### config.mk
export PLATFORM = asap7
export DESIGN_NAME = muldiv_sequencer_flat
export DESIGN_NICKNAME = d
export VERILOG_FILES = /design/src/rtl/muldiv_sequencer_if.sv /design/src/rtl/muldiv_sequencer.sv /design/src/flat_wrapper.sv
export SDC_FILE = /design/constraint.sdc
export NUM_CORES = 1
export LEC_CHECK = 0
export BUFFER_PORTS_ARGS = -buffer_cell BUFx2_ASAP7_75t_R
export CAP_MARGIN = 20
export CORE_MARGIN = 2
export CORE_UTILIZATION = 55
export CORNER = TC
export CTS_CLUSTER_SIZE = 24
export DETAILED_ROUTE_END_ITERATION = 7
export PLACE_DENSITY_LB_ADDON = 0.15
export SLEW_MARGIN = 20
export SYNTH_ARGS = -nofsm -noshare
export SYNTH_HDL_FRONTEND = slang
export SYNTH_SLANG_ARGS = --single-unit
### constraint.sdc
# times in ps, capacitances in fF
create_clock -name clk -period 1335 [get_ports clk]
set_input_delay 267 -clock clk [delete_from_list [all_inputs] [get_ports clk]]
set_output_delay 267 -clock clk [all_outputs]
set_load 0.5 [all_outputs]
### src/rtl/muldiv_sequencer_if.sv
// ---------------------------------------------------------------------------
// muldiv_sequencer_if
// Bundle between the EXE stage (master) and the RV32M multiply/divide
// sequencer (slave).
//
// Handshake: EXE holds start with funct3/op1/op2 stable while the instruction
// sits in EXE. The sequencer accepts in IDLE when start=1 and flush=0. It
// keeps stall_req high until the result is ready. It then pulses
// result_valid for exactly one cycle, and in that cycle result carries the
// value. flush abandons any operation in flight and produces no pulse.
//
// Signals:
//   start        EXE -> seq  M-extension instruction present in EXE
//   funct3       EXE -> seq  operation select
//   op1, op2     EXE -> seq  rs1 / rs2 values
//   flush        EXE -> seq  pipeline flush, aborts the operation
//   stall_req    seq -> EXE  freeze IF/ID/EXE
//   busy         seq -> EXE  sequencer not idle (registered)
//   result_valid seq -> EXE  one-cycle result strobe
//   result       seq -> EXE  registered result
//   state_dbg    seq -> EXE  current FSM state, for observation only
// ---------------------------------------------------------------------------
interface muldiv_sequencer_if #(
    parameter int XLEN = 32
);
    logic            start;
    logic [2:0]      funct3;
    logic [XLEN-1:0] op1;
    logic [XLEN-1:0] op2;
    logic            flush;
    logic            stall_req;
    logic            busy;
    logic            result_valid;
    logic [XLEN-1:0] result;
    logic [1:0]      state_dbg;

    modport master (
        output start, funct3, op1, op2, flush,
        input  stall_req, busy, result_valid, result, state_dbg
    );

    modport slave (
        input  start, funct3, op1, op2, flush,
        output stall_req, busy, result_valid, result, state_dbg
    );
endinterface

### src/rtl/muldiv_sequencer.sv
// ---------------------------------------------------------------------------
// muldiv_sequencer
// Multi-cycle RV32M MUL/MULH/MULHSU/MULHU/DIV/DIVU/REM/REMU unit that sits
// beside EXE. It runs an iterative shift-add multiplier and a restoring
// shift-subtract divider on operand magnitudes, then applies the signs in
// a FIXUP cycle.
//
// Ports:
//   clk   rising-edge clock
//   rst   asynchronous active-high reset
//   bus   muldiv_sequencer_if.slave (start/funct3/op1/op2/flush in,
//         stall_req/busy/result_valid/result/state_dbg out)
//
// Build option:
//   MULDIV_FAST_MUL_EN  when defined, multiply ops use a single-cycle
//                       multiplier on accept and go straight to DONE.
//                       Divide ops always iterate.
// ---------------------------------------------------------------------------
module muldiv_sequencer #(
    parameter int XLEN  = 32,
    parameter int CNT_W = 6
) (
    input  logic              clk,
    input  logic              rst,
    muldiv_sequencer_if.slave bus
);
    typedef enum logic [1:0] {
        IDLE  = 2'd0,
        CALC  = 2'd1,
        FIXUP = 2'd2,
        DONE  = 2'd3
    } state_t;

    localparam logic [CNT_W-1:0] LAST_CNT = CNT_W'(XLEN - 1);
    localparam logic [XLEN-1:0]  INT_MIN  = {1'b1, {(XLEN-1){1'b0}}};

    state_t state, state_nxt;

    logic [CNT_W-1:0] count;
    logic [2:0]       fn;       // latched funct3
    logic             neg_res;  // negate product / quotient in FIXUP
    logic             neg_rem;  // remainder follows dividend sign
    logic [XLEN-1:0]  hi;       // mul: upper product, div: partial remainder
    logic [XLEN-1:0]  lo;       // mul: multiplier/lower product, div: dividend/quotient
    logic [XLEN-1:0]  opnd;     // mul: multiplicand, div: divisor
    logic [XLEN-1:0]  result_q;
    logic             busy_q;

    // ------------------------------------------------------------------
    // Accept-time decode
    // ------------------------------------------------------------------
    logic            accept, is_div, s1, s2, neg1, neg2;
    logic            div_zero, div_ovf, special, fast;
    logic [XLEN-1:0] mag1, mag2;

    assign accept = (state == IDLE) && bus.start && !bus.flush;
    assign is_div = bus.funct3[2];
    // op1 is signed for MULH/MULHSU/DIV/REM, op2 for MULH/DIV/REM.
    assign s1 = (bus.funct3 == 3'b001) || (bus.funct3 == 3'b010) ||
                (bus.funct3 == 3'b100) || (bus.funct3 == 3'b110);
    assign s2 = (bus.funct3 == 3'b001) || (bus.funct3 == 3'b100) ||
                (bus.funct3 == 3'b110);
    assign neg1 = s1 && bus.op1[XLEN-1];
    assign neg2 = s2 && bus.op2[XLEN-1];
    // -INT_MIN wraps back to 0x80000000, which is the correct unsigned magnitude.
    assign mag1 = neg1 ? -bus.op1 : bus.op1;
    assign mag2 = neg2 ? -bus.op2 : bus.op2;

    assign div_zero = is_div && (bus.op2 == '0);
    // Only signed DIV/REM (funct3[0]=0) can overflow.
    assign div_ovf  = is_div && !bus.funct3[0] &&
                      (bus.op1 == INT_MIN) && (bus.op2 == '1);
    assign special  = div_zero || div_ovf;

`ifdef MULDIV_FAST_MUL_EN
    logic signed [2*XLEN-1:0] fast_a, fast_b, fast_p;
    assign fast   = !is_div;
    assign fast_a = {{XLEN{neg1}}, bus.op1};
    assign fast_b = {{XLEN{neg2}}, bus.op2};
    assign fast_p = fast_a * fast_b;
`else
    assign fast = 1'b0;
`endif

    // ------------------------------------------------------------------
    // Iteration datapath (all sums XLEN+1 bits)
    // ------------------------------------------------------------------
    logic [XLEN:0] add_sum, rsh, sub;
    logic          ge;

    assign add_sum = lo[0] ? ({1'b0, hi} + {1'b0, opnd}) : {1'b0, hi};
    assign rsh     = {hi, lo[XLEN-1]};
    assign ge      = (rsh >= {1'b0, opnd});
    assign sub     = rsh - {1'b0, opnd};

    // ------------------------------------------------------------------
    // Sign fixup and result select
    // ------------------------------------------------------------------
    logic [2*XLEN-1:0] prod_s;
    logic [XLEN-1:0]   quot_s, rem_s, fix_res;

    assign prod_s = neg_res ? -{hi, lo} : {hi, lo};
    assign quot_s = neg_res ? -lo : lo;
    assign rem_s  = neg_rem ? -hi : hi;

    always_comb begin
        fix_res = prod_s[XLEN-1:0];
        case (fn)
            3'b000:                 fix_res = prod_s[XLEN-1:0];
            3'b001, 3'b010, 3'b011: fix_res = prod_s[2*XLEN-1:XLEN];
            3'b100, 3'b101:         fix_res = quot_s;
            default:                fix_res = rem_s;
        endcase
    end

    // ------------------------------------------------------------------
    // FSM: state register
    // ------------------------------------------------------------------
    always_ff @(posedge clk or posedge rst) begin
        if (rst) state <= IDLE;
        else     state <= state_nxt;
    end

    // FSM: next state
    always_comb begin
        state_nxt = state;
        case (state)
            IDLE:    if (accept) state_nxt = (special || fast) ? DONE : CALC;
            CALC:    if (count == LAST_CNT) state_nxt = FIXUP;
            FIXUP:   state_nxt = DONE;
            DONE:    state_nxt = IDLE;  // start seen here is the same instruction
            default: state_nxt = IDLE;
        endcase
        if (bus.flush) state_nxt = IDLE;
    end

    // FSM: outputs
    always_comb begin
        bus.stall_req    = accept || (state == CALC) || (state == FIXUP);
        bus.result_valid = (state == DONE) && !bus.flush;
        bus.state_dbg    = state;
    end

    assign bus.busy   = busy_q;
    assign bus.result = result_q;

    // ------------------------------------------------------------------
    // Datapath registers
    // ------------------------------------------------------------------
    always_ff @(posedge clk or posedge rst) begin
        if (rst) begin
            busy_q   <= 1'b0;
            count    <= '0;
            fn       <= '0;
            neg_res  <= 1'b0;
            neg_rem  <= 1'b0;
            hi       <= '0;
            lo       <= '0;
            opnd     <= '0;
            result_q <= '0;
        end else begin
            busy_q <= (state_nxt != IDLE);
            case (state)
                IDLE: begin
                    if (accept) begin
                        fn      <= bus.funct3;
                        count   <= '0;
                        hi      <= '0;
                        neg_res <= neg1 ^ neg2;
                        neg_rem <= neg1;
                        if (is_div) begin
                            lo   <= mag1;
                            opnd <= mag2;
                        end else begin
                            lo   <= mag2;
                            opnd <= mag1;
                        end
                        if (div_zero)
                            result_q <= bus.funct3[1] ? bus.op1 : '1;
                        else if (div_ovf)
                            result_q <= bus.funct3[1] ? '0 : INT_MIN;
`ifdef MULDIV_FAST_MUL_EN
                        else if (fast)
                            result_q <= (bus.funct3 == 3'b000) ?
                                        fast_p[XLEN-1:0] : fast_p[2*XLEN-1:XLEN];
`endif
                    end
                end
                CALC: begin
                    count <= count + CNT_W'(1);
                    if (!fn[2]) begin
                        {hi, lo} <= {add_sum, lo[XLEN-1:1]};
                    end else begin
                        hi <= ge ? sub[XLEN-1:0] : rsh[XLEN-1:0];
                        lo <= {lo[XLEN-2:0], ge};
                    end
                end
                FIXUP: begin
                    if (!bus.flush) result_q <= fix_res;
                end
                default: ;
            endcase
        end
    end
endmodule

### src/flat_wrapper.sv
// flat-port wrapper written by rule: the top's interface ports become plain ports
module muldiv_sequencer_flat 
#(
    parameter int XLEN  = 32,
    parameter int CNT_W = 6
)
  (clk, rst, bus_start, bus_funct3, bus_op1, bus_op2, bus_flush, bus_stall_req, bus_busy, bus_result_valid, bus_result, bus_state_dbg);
  muldiv_sequencer_if #(.XLEN(XLEN)) bus_i ();
  input  logic clk;
  input  logic rst;
  input wire logic [$bits(bus_i.start)-1:0] bus_start;
  input wire logic [$bits(bus_i.funct3)-1:0] bus_funct3;
  input wire logic [$bits(bus_i.op1)-1:0] bus_op1;
  input wire logic [$bits(bus_i.op2)-1:0] bus_op2;
  input wire logic [$bits(bus_i.flush)-1:0] bus_flush;
  output wire logic [$bits(bus_i.stall_req)-1:0] bus_stall_req;
  output wire logic [$bits(bus_i.busy)-1:0] bus_busy;
  output wire logic [$bits(bus_i.result_valid)-1:0] bus_result_valid;
  output wire logic [$bits(bus_i.result)-1:0] bus_result;
  output wire logic [$bits(bus_i.state_dbg)-1:0] bus_state_dbg;
  assign bus_i.start = bus_start;
  assign bus_i.funct3 = bus_funct3;
  assign bus_i.op1 = bus_op1;
  assign bus_i.op2 = bus_op2;
  assign bus_i.flush = bus_flush;
  assign bus_stall_req = bus_i.stall_req;
  assign bus_busy = bus_i.busy;
  assign bus_result_valid = bus_i.result_valid;
  assign bus_result = bus_i.result;
  assign bus_state_dbg = bus_i.state_dbg;
  muldiv_sequencer #(.XLEN(XLEN), .CNT_W(CNT_W)) u_core (.clk(clk), .rst(rst), .bus(bus_i));
endmodule
==> results of run 1 <==
[flip-flops by register name (all words and copies together) (netlist names)]
register / flops
u_core.bus.state_dbg: 2
u_core.lo: 32
u_core.count: 6
u_core.bus.busy: 1
u_core.neg_res: 1
u_core.opnd: 32
u_core.hi: 32
u_core.neg_rem: 1
u_core.bus.result: 32
u_core.fn: 3
[worst max-delay path: cells and delay by family]
kind	cells	cell delay, ps
buffers and inverters	1	23
AO/OA/AOI/OAI	3	84
AND/OR/NAND/NOR	7	435
[cell usage in the layout, fill, tap and decap left out, types with 82 or more instances in the layout]
cell type	instances
AND2x2	166
AND3x1	88
AO21x1	247
BUFx2	107
DFFASRHQNx1	142
INVx1	136
NAND2x1	125
OA211x2	84
OA21x2	167
OR3x1	82
TIEHIx1	142
XNOR2x2	215
[worst paths after layout]
kind                                  startpoint               endpoint  slack, ps
max in group asynchronous                    rst        u_core.opnd[21]        964
max reg2reg                         u_core.hi[3]          u_core.hi[25]        732
min in group asynchronous                    rst   u_core.bus.result[2]        202
min reg2reg                u_core.bus.result[24]  u_core.bus.result[24]         70
min                        u_core.bus.result[24]  u_core.bus.result[24]         70
max                                   bus_op2[0]   u_core.bus.result[7]        571
[synth_stat cells (5+ instances only)]
library cell,instances
INVx1,139
OA21x2,167
OA222x2,6
AND5x1,18
AOI21x1,35
DFFASRHQNx1,142
NOR3x1,6
NOR2x1,47
XOR2x2,72
NAND2x1,125
BUFx2,178
AOI211x1,8
OR5x1,5
AND3x1,88
AND4x1,54
OA22x2,8
OR2x2,66
AO32x1,41
AO21x1,247
OAI21x1,60
AND2x2,166
OR4x1,23
AO31x2,6
OAI22x1,9
AO22x1,5
XNOR2x2,215
AO221x1,29
AO222x2,20
MAJx2,46
AO211x2,7
OR3x1,82
OA211x2,84
AOI22x1,5
[cell families after synthesis]
family                     after synthesis  share of synthesized area
AOI/OAI and AO/OA                      746                      0.306
buffers and inverters                  321                     0.0716
adders and majority gates               48                     0.0238
other                                    1                   0.000161
and+or+nand+nor                        684                      0.230
xor gates and xnor gates               287                      0.170
DFF                                    142                      0.198
[metrics by stage]
step                power [W]  utilization
floorplan            0.000940            -
global placement      0.00102        0.575
detailed placement    0.00102        0.576
CTS                   0.00119        0.590
global route          0.00124        0.591
finish                0.00120        0.591
[metal layers]
metal	part of all wire	GRT usage	vias to the layer above	wire (µm)
M7	0	0	-	0
M6	0	0	0	0
M5	0.029	0.0296	0	225
M4	0.13	0.0320	153	990
M3	0.50	0.274	1808	3880
M2	0.34	0.307	12740	2650
M1	-	-	8001	-
[power by group through the flow]
stage          registers, W  logic (W)  clock network, W
6_report           0.000239   0.000795          0.000168
5_1_grt            0.000243   0.000819          0.000173
4_1_cts            0.000237   0.000785          0.000168
3_5_place_dp       0.000239   0.000783                 0
3_3_place_gp       0.000238   0.000777                 0
2_1_floorplan      0.000166   0.000775                 0
[cell type report]
class / count / area [µm²]
fill: 2671 / 198
tie: 142 / 6.21
inverter: 139 / 6.15
sequential: 142 / 53.8
timing repair buffer: 129 / 10.1
multi-input combinational: 1765 / 198
tap: 162 / 4.72
clock buffer: 22 / 6.27
clock inverter: 9 / 0.904
==> results.py, run 1 <==
metrics = {
    "sta": {
        "slew-limit-headroom": 0.212,
        "period_share": 0.572,
        "setup_viol_count_final": 0,
        "period_needed_ps": 764,
        "worst_pin_slew_ps": 252,
        "max_freq_mhz": 1310,
        "hold_viol": 0,
        "fin_ws_ps": 571,
        "drv_slew": 0,
        "rsz0062_at_grt": "false",
        "setup_tns_ps": 0,
        "fin_skew_ps": 7.89,
        "hold_slack_ps": 69.7,
    },
    "cts": {
        "insertion_delay_ps": 83,
        "hold_buffers": 0,
        "cts.htree.levels": 4,
        "cts-root-buf": "BUFx8",
        "cts_setup_buffers": 0,
        "cts_buffers": 17,
        "post_cts_resize_count": 0,
        "cts.path.max_buffers": 2,
        "clkSinkCount": 142,
        "clk_pin_slew_ps": 13,
        "cts_tree": "built",
    },
    "pwr": {
        "p_switching_w": 0.000522,
        "clkPwrFrac": 0.140,
        "pwr-share-comb": 0.662,
        "internal_power_w": 0.000680,
        "p_seq_frac": 0.198,
        "ir_drop_mv": 1.69,
        "power.density_nw_per_um2": 4200,
        "switching_share": 0.435,
        "p_leak_nw": 233,
    },
    "placed_design": {
        "placed_cells": 2477,
        "place.gp.congestion": 0.611,
        "dp_hpwl_mm": 5.84,
        "place_ws_ps": 510,
        "portBuffers": 107,
        "place_area_um2": 279,
    },
    "floorplan": {
        "num_io_pins": 108,
        "fp.dieW_um": 26.2,
        "core_area_um2": 484,
        "start_util": 0.560,
        "die_h_um": 26.2,
        "row_count": 81,
        "die_area_um2": 687,
    },
    "global_routing": {
        "grt_util_all_layers": 0.132,
        "grt_pass1_wl_mm": 11.3,
        "grt_pass1_vias": 19375,
        "grt_max_degree": 80,
        "overflow": 0,
    },
    "route": {
        "drt.antenna.violating_nets": 0,
        "drt_first_pass_iters": 4,
        "avgViaCountPerCell": 9.04,
        "vias": 22702,
        "drt-initial-drc-count": 554,
        "routedWlPerCell_um": 3.08,
        "wl_mm": 7.74,
        "post-route-drc-count": 0,
    },
    "setup_path": {
        "cp_slowest_cell": "NOR2x1",
        "cp_common_cell": "OR4x1",
        "cp_slowest_stage_delay_ps": 109,
        "critPathLaunchType": "input port",
        "crit_chain": "BUFx2, OR5x1, OR4x1, OR4x1, OR4x1, OR4x1, NOR2x1, OA21x2, AO21x1, OR2x2, OA21x2",
        "end_kind": "register",
        "ff2ff_path_depth": 10,
        "crit_arrival_ps": 821,
        "cp_data_required_time_ps": 1392,
        "worstSetupPathType": "in -> reg",
        "crit_fanout": 30,
    },
    "cells_and_area": {
        "n_antenna_cell": 0,
        "finalInstanceArea_um2": 286,
        "area_growth_pct": 5.50,
        "final_nets": 2409,
        "final_layout_size_suffix_gt1_frac": 0.440,
        "fin_cells": 2510,
    },
    "run": {
        "drv_cap": 0,
    },
    "synth": {
        "yosys.area.top_type": "DFFASRHQNx1",
        "syn-cell-area_um2": 271,
        "post_synth.cell_area_avg_um2": 0.122,
        "synth_cell_types": 44,
        "syn_inst": 2229,
        "synth_top_area_frac": 0.198,
        "ys.flop_type": "DFFASRHQNx1",
        "yosysWarningCount": 1,
        "yosysSeqAreaShare": 0.198,
        "synth-seq-cells": 142,
        "async_flop_share": 1.00,
        "synth_area_leaders": "DFFASRHQNx1 20%, XNOR2x2 13%, AO21x1 8.0%",
    },
    "run_status": {
        "outcome": "completed",
    },
    "worst_hold_path": {
        "whs_path_depth": 2,
        "hold_path_class": "reg -> reg",
    },
}
(Power assumes the default switching activity.)
==> inputs of run 2 (changes only) <==
Clock period 1335 ps to 770 ps, I/O delays scaled along.
==> run 2 against run 1 <==
Clock skew increased by 0.36 ps; routed wire length unchanged; register-to-register slack lost 560 ps; clock power is 68% higher; first-iteration DRC count up 17%; core utilization about the same; non-clock buffer count rose by 2; setup slack got worse by 430 ps; combinational power up 75%; power grew 73%; sequential power grew 70%.
==> results.py, run 2 (synthesized netlist as in run 1, its figures left out) <==
metrics = {
    "sta": {
        "drv_slew": 0,
        "rsz0062_at_grt": "false",
        "worst_pin_slew_ps": 228,
        "hold_slack_ps": 63.6,
        "setup_viol_count_final": 0,
        "hold_viol": 0,
        "max_freq_mhz": 1590,
        "fin_ws_ps": 142,
        "period_share": 0.815,
        "slew-limit-headroom": 0.288,
        "fin_skew_ps": 8.25,
        "setup_tns_ps": 0,
        "period_needed_ps": 628,
    },
    "placed_design": {
        "place.gp.congestion": 0.633,
        "place_ws_ps": 76.0,
        "dp_hpwl_mm": 5.89,
        "portBuffers": 107,
        "placed_cells": 2479,
    },
    "route": {
        "drt_first_pass_iters": 4,
        "avgViaCountPerCell": 9.04,
        "post-route-drc-count": 0,
        "m2_length_mm": 2.63,
        "vias": 22707,
        "wl_mm": 7.74,
        "drt-initial-drc-count": 647,
        "wl_m4_um": 949,
        "m3_wirelength_mm": 3.95,
        "drt.antenna.violating_nets": 0,
        "routedWlPerCell_um": 3.08,
    },
    "cts": {
        "clk_pin_slew_ps": 13,
        "cts.htree.levels": 4,
        "cts_buffers": 17,
        "cts-root-buf": "BUFx8",
        "clkSinkCount": 142,
        "insertion_delay_ps": 84,
        "post_cts_resize_count": 0,
        "cts.path.max_buffers": 2,
        "hold_buffers": 0,
        "cts_tree": "built",
        "cts_setup_buffers": 0,
    },
    "cells_and_area": {
        "area_growth_pct": 5.43,
        "fin_cells": 2512,
        "n_antenna_cell": 0,
        "nFillCells": 2701,
        "final_common_cell": "AO21x1",
        "layout_common_cells": "247 x AO21x1, 215 x XNOR2x2, 167 x OA21x2, 166 x AND2x2",
        "final_layout_size_suffix_gt1_frac": 0.440,
        "final_nets": 2411,
    },
    "global_routing": {
        "grt_pass1_vias": 19336,
        "grt_util_all_layers": 0.132,
        "grt_pass1_wl_mm": 11.3,
        "overflow": 0,
        "grt_max_degree": 76,
    },
    "floorplan": {
        "fp.dieW_um": 26.2,
        "num_io_pins": 108,
        "row_count": 81,
        "core_area_um2": 484,
        "start_util": 0.560,
        "die_h_um": 26.2,
        "die_area_um2": 687,
    },
    "worst_hold_path": {
        "hold_path_class": "reg -> reg",
    },
    "pwr": {
        "switching_share": 0.434,
        "power.total_w": 0.00208,
        "p_switching_w": 0.000901,
        "ir_drop_mv": 3.11,
        "clkPwrFrac": 0.136,
        "pwr-share-comb": 0.668,
        "power.density_nw_per_um2": 7260,
        "p_leak_nw": 233,
        "internal_power_w": 0.00117,
        "p_seq_frac": 0.196,
    },
    "setup_path": {
        "crit_arrival_ps": 684,
        "critPathLaunchType": "input port",
        "worstSetupPathType": "in -> reg",
        "r2r_slack_ps": 170,
        "crit_fanout": 17,
        "end_kind": "register",
        "cp_data_required_time_ps": 826,
    },
    "run": {
        "drv_cap": 0,
    },
    "run_status": {
        "outcome": "completed",
    },
}
==> run 2: layout make-up <==
cell class,count,area [µm²],area share
Clock inverter,8,0.671,0.00235
Timing Repair Buffer,131,10.2,0.0358
Inverter,139,6.15,0.0215
Tie cell,142,6.21,0.0217
Clock buffer,23,6.21,0.0217
Tap cell,162,4.72,0.0165
Sequential cell,142,53.8,0.188
Multi-Input combinational cell,1765,198,0.692
==> run 2: final timing paths <==
kind | start | endpoint | cells after the start
worst max-delay path | bus_op2[0] | u_core.bus.result[30] | 12
max in group asynchronous | rst | u_core.hi[25] | 3
worst max register to register | u_core.opnd[29] | u_core.hi[25] | 10
min in group asynchronous | rst | u_core.bus.result[2] | 2
worst min-delay path | u_core.bus.result[13] | u_core.bus.result[13] | 1
worst min register to register | u_core.bus.result[13] | u_core.bus.result[13] | 1
==> run 2: routing by layer <==
metal / global-route usage / share of wire / vias up
M1: - / - / 8005
M2: 0.301 / 0.34 / 12729
M3: 0.282 / 0.51 / 1786
M4: 0.0352 / 0.12 / 179
M5: 0.0231 / 0.024 / 8
M6: 0 / 0.0026 / 0
M7: 0 / 0 / -
==> run 2: stage by stage <==
stage	utilization	instance area [µm²]
2_1_floorplan	-	277
3_3_place_gp	0.576	279
3_5_place_dp	0.576	279
4_1_cts	0.590	286
5_1_grt	0.591	286
6_report	0.591	286
==> run 2: power by group through the flow <==
stage	clock network (W)	registers (W)	logic [W]
finish	0.000282	0.000407	0.00139
global route	0.000289	0.000413	0.00143
CTS	0.000281	0.000404	0.00137
detailed placement	0	0.000408	0.00137
global placement	0	0.000406	0.00135
floorplan	0	0.000287	0.00134
==> run 2: critical path, stage by stage <==
cell and delay (ps):
BUFx2 23, OR5x1 54, OR4x1 61, OR4x1 62, OR4x1 72, OR4x1 58, NOR2x1 57, BUFx3 53
OA21x2 29, AO21x1 16, AND2x2 20, AO21x1 16
==> inputs of run 3 (changes only) <==
Settings changed: ABC_AREA from default to 1.
Clock period 770 ps to 531 ps, I/O delays scaled along.
==> run 3 against run 2 <==
Highest routed layer is now M7; critical path type is now reg -> reg; critical endpoint is now u_core.hi[24]; cell area up 18%; power up 75%; sequential power up 14%; synthesized cell count up 26%; register-to-register slack worse by 130 ps; die area up 13%; critical path depth up 1; cell count up 28%; largest cell class unchanged; clock power up 51%; setup slack worse by 100 ps; sequential share of layout area down 2.9 points; non-clock buffer count up 66.
==> results.py, run 3 <==
metrics = {
    "run_status": {
        "outcome": "completed",
    },
    "setup_path": {
        "end_kind": "register",
        "crit_arrival_ps": 546,
        "cp_data_required_time_ps": 586,
        "crit_fanout": 13,
        "crit_start": "u_core.hi[15]",
        "critPathLaunchType": "register",
        "ff2ff_path_depth": 13,
        "r2r_slack_ps": 40,
        "r2r_end": "u_core.hi[24]",
        "crit_end": "u_core.hi[24]",
        "worst_r2r_startpoint": "u_core.hi[15]",
        "worstSetupPathType": "reg -> reg",
    },
    "synth": {
        "async_flop_share": 1.00,
        "ys.flop_type": "DFFASRHQNx1",
        "post_synth.cell_area_avg_um2": 0.112,
        "syn_inst": 2816,
        "synth_cell_types": 44,
        "synth.top_cells.by_count": "357 x INVx1, 353 x NAND2x1, 308 x AOI21x1",
        "yosysMostFrequentCell": "INVx1",
        "synth_area_leaders": "DFFASRHQNx1 17%, AOI21x1 11%, OAI21x1 9.9%",
        "yosysWarningCount": 1,
        "yosysSeqAreaShare": 0.171,
        "syn-cell-area_um2": 315,
        "synth_top_area_frac": 0.171,
        "synth-seq-cells": 142,
        "yosys.area.top_type": "DFFASRHQNx1",
    },
    "route": {
        "avgViaCountPerCell": 8.23,
        "wl_mm": 9.77,
        "drt-initial-drc-count": 504,
        "m2_length_mm": 3.16,
        "drt_first_pass_iters": 4,
        "wl_m4_mm": 1.34,
        "drt.antenna.violating_nets": 0,
        "m3_wirelength_mm": 4.72,
        "post-route-drc-count": 0,
        "routedWlPerCell_um": 3.04,
        "vias": 26418,
    },
    "sta": {
        "setup_tns_ps": 0,
        "slew-limit-headroom": 0.323,
        "drv_slew": 0,
        "period_needed_ps": 491,
        "hold_viol": 0,
        "setup_viol_count_final": 0,
        "worst_pin_slew_ps": 217,
        "rsz0062_at_grt": "false",
        "fin_skew_ps": 20.6,
        "max_freq_mhz": 2040,
        "period_share": 0.925,
    },
    "placed_design": {
        "place.gp.congestion": 0.670,
        "place_area_um2": 329,
        "portBuffers": 107,
        "dp_hpwl_mm": 8.11,
    },
    "floorplan": {
        "fp.dieW_um": 27.9,
        "core_area_um2": 559,
        "die_h_um": 27.9,
        "row_count": 87,
        "start_util": 0.562,
        "num_io_pins": 108,
        "die_area_um2": 779,
    },
    "cts": {
        "insertion_delay_ps": 96,
        "cts.path.max_buffers": 2,
        "cts-root-buf": "BUFx8",
        "clk_pin_slew_ps": 15,
        "cts_tree": "built",
        "clkSinkCount": 142,
        "post_cts_resize_count": 0,
        "hold_buffers": 0,
        "cts.htree.levels": 4,
        "cts_buffers": 17,
        "cts_setup_buffers": 0,
    },
    "cells_and_area": {
        "final_nets": 3096,
        "layout_common_cells": "353 x NAND2x1, 353 x INVx1, 308 x AOI21x1, 280 x NOR2x1, 267 x OAI21x1",
        "area_growth_pct": 7.24,
        "final_layout_size_suffix_gt1_frac": 0.235,
        "n_antenna_cell": 0,
        "final_core_util": 0.603,
        "finalInstanceArea_um2": 337,
    },
    "pwr": {
        "p_seq_frac": 0.128,
        "p_leak_nw": 255,
        "switching_share": 0.541,
        "p_switching_w": 0.00196,
        "ir_drop_mv": 3.60,
        "power.density_nw_per_um2": 10800,
        "power.total_w": 0.00363,
        "pwr-share-comb": 0.755,
        "internal_power_w": 0.00166,
        "clkPwrFrac": 0.117,
    },
    "global_routing": {
        "grt_util_all_layers": 0.149,
        "grt_max_degree": 69,
        "grt_pass1_wl_mm": 14.1,
        "overflow": 0,
        "grt_pass1_vias": 23138,
    },
    "worst_hold_path": {
        "hold_path_class": "in -> async",
    },
    "run": {
        "drv_cap": 0,
    },
}
## run 3: changes by cell type after synthesis, sizes merged, moves of 39 or more
cell,change
NAND2,+236
INV,+227
MAJ,-39
XOR2,+60
OAI21,+207
NOR2,+237
OR3,-55
AO21,-43
OR2,-48
XNOR2,-151
OA21,-91
OA211,-81
AOI21,+273
## run 3: final cells by class
| class | count | area [µm²] |
|---|---|---|
| fill | 3138 | 222 |
| clock inverter | 9 | 1.06 |
| inverter | 366 | 16.3 |
| sequential | 142 | 53.8 |
| multi-input combinational | 2157 | 232 |
| clock buffer | 23 | 6.37 |
| tie | 142 | 6.21 |
| timing repair buffer | 197 | 16.4 |
| tap | 174 | 5.07 |
## run 3: routing by layer
metal / track usage / vias to the layer above / part of all wire
M7: 0.00384 / - / 0.0030
M4: 0.0496 / 282 / 0.14
M2: 0.325 / 14483 / 0.32
M5: 0.0527 / 8 / 0.053
M1: - / 9494 / -
M6: 0 / 4 / 0.00020
M3: 0.300 / 2147 / 0.48
## run 3: power by group through the flow
| stage | clock network (W) | registers, W | logic [W] |
|---|---|---|---|
| after floorplan | 0 | 0.000425 | 0.00240 |
| after global placement | 0 | 0.000464 | 0.00268 |
| after detailed placement | 0 | 0.000466 | 0.00270 |
| after CTS | 0.000425 | 0.000461 | 0.00271 |
| after global routing | 0.000437 | 0.000468 | 0.00283 |
| final | 0.000425 | 0.000464 | 0.00274 |
## run 3: cells by family after synthesis
group / synth area share
DFF: 0.171
and+or+nand+nor: 0.299
adders and majority gates: 0.00422
xor gates and xnor gates: 0.100
buffers and inverters: 0.0909
other: 0.000139
AOI/OAI and AO/OA: 0.335
## run 3: stage by stage
step,cells,worst slack [ps],hold slack (ps)
floorplan,2957,40.7,62.5
finish,3210,39.7,38.8
CTS,3208,59.9,37.4
global route,3210,30.3,37.7
detailed placement,3176,55.5,71.2
global placement,3176,58.8,70.5
## run 3: worst min path at each step
| stage | slack [ps] | end | depth (start not counted) | startpoint |
|---|---|---|---|---|
| floorplan | 63 | u_core.lo[2] | 1 | u_core.lo[2] |
| global placement | 70 | u_core.lo[2] | 1 | u_core.lo[2] |
| detailed placement | 71 | u_core.bus.result[8] | 2 | u_core.bus.result[8] |
| CTS | 37 | u_core.bus.result[31] | 2 | rst |
| global route | 38 | u_core.bus.result[31] | 2 | rst |
| finish | 39 | u_core.bus.result[31] | 2 | rst |
## run 3: critical path, stage by stage (launching register included)
cell and delay, ps:
DFFASRHQNx1 89, XNOR2x1 53, NAND2x1 28, NOR2x1 26
INVx1 15, NOR2x1 14, AND2x2 24, AOI21x1 19
NAND2x2 38, INVx3 35, BUFx3 47, NAND2x1 23
AOI21x1 15, OAI21x1 13
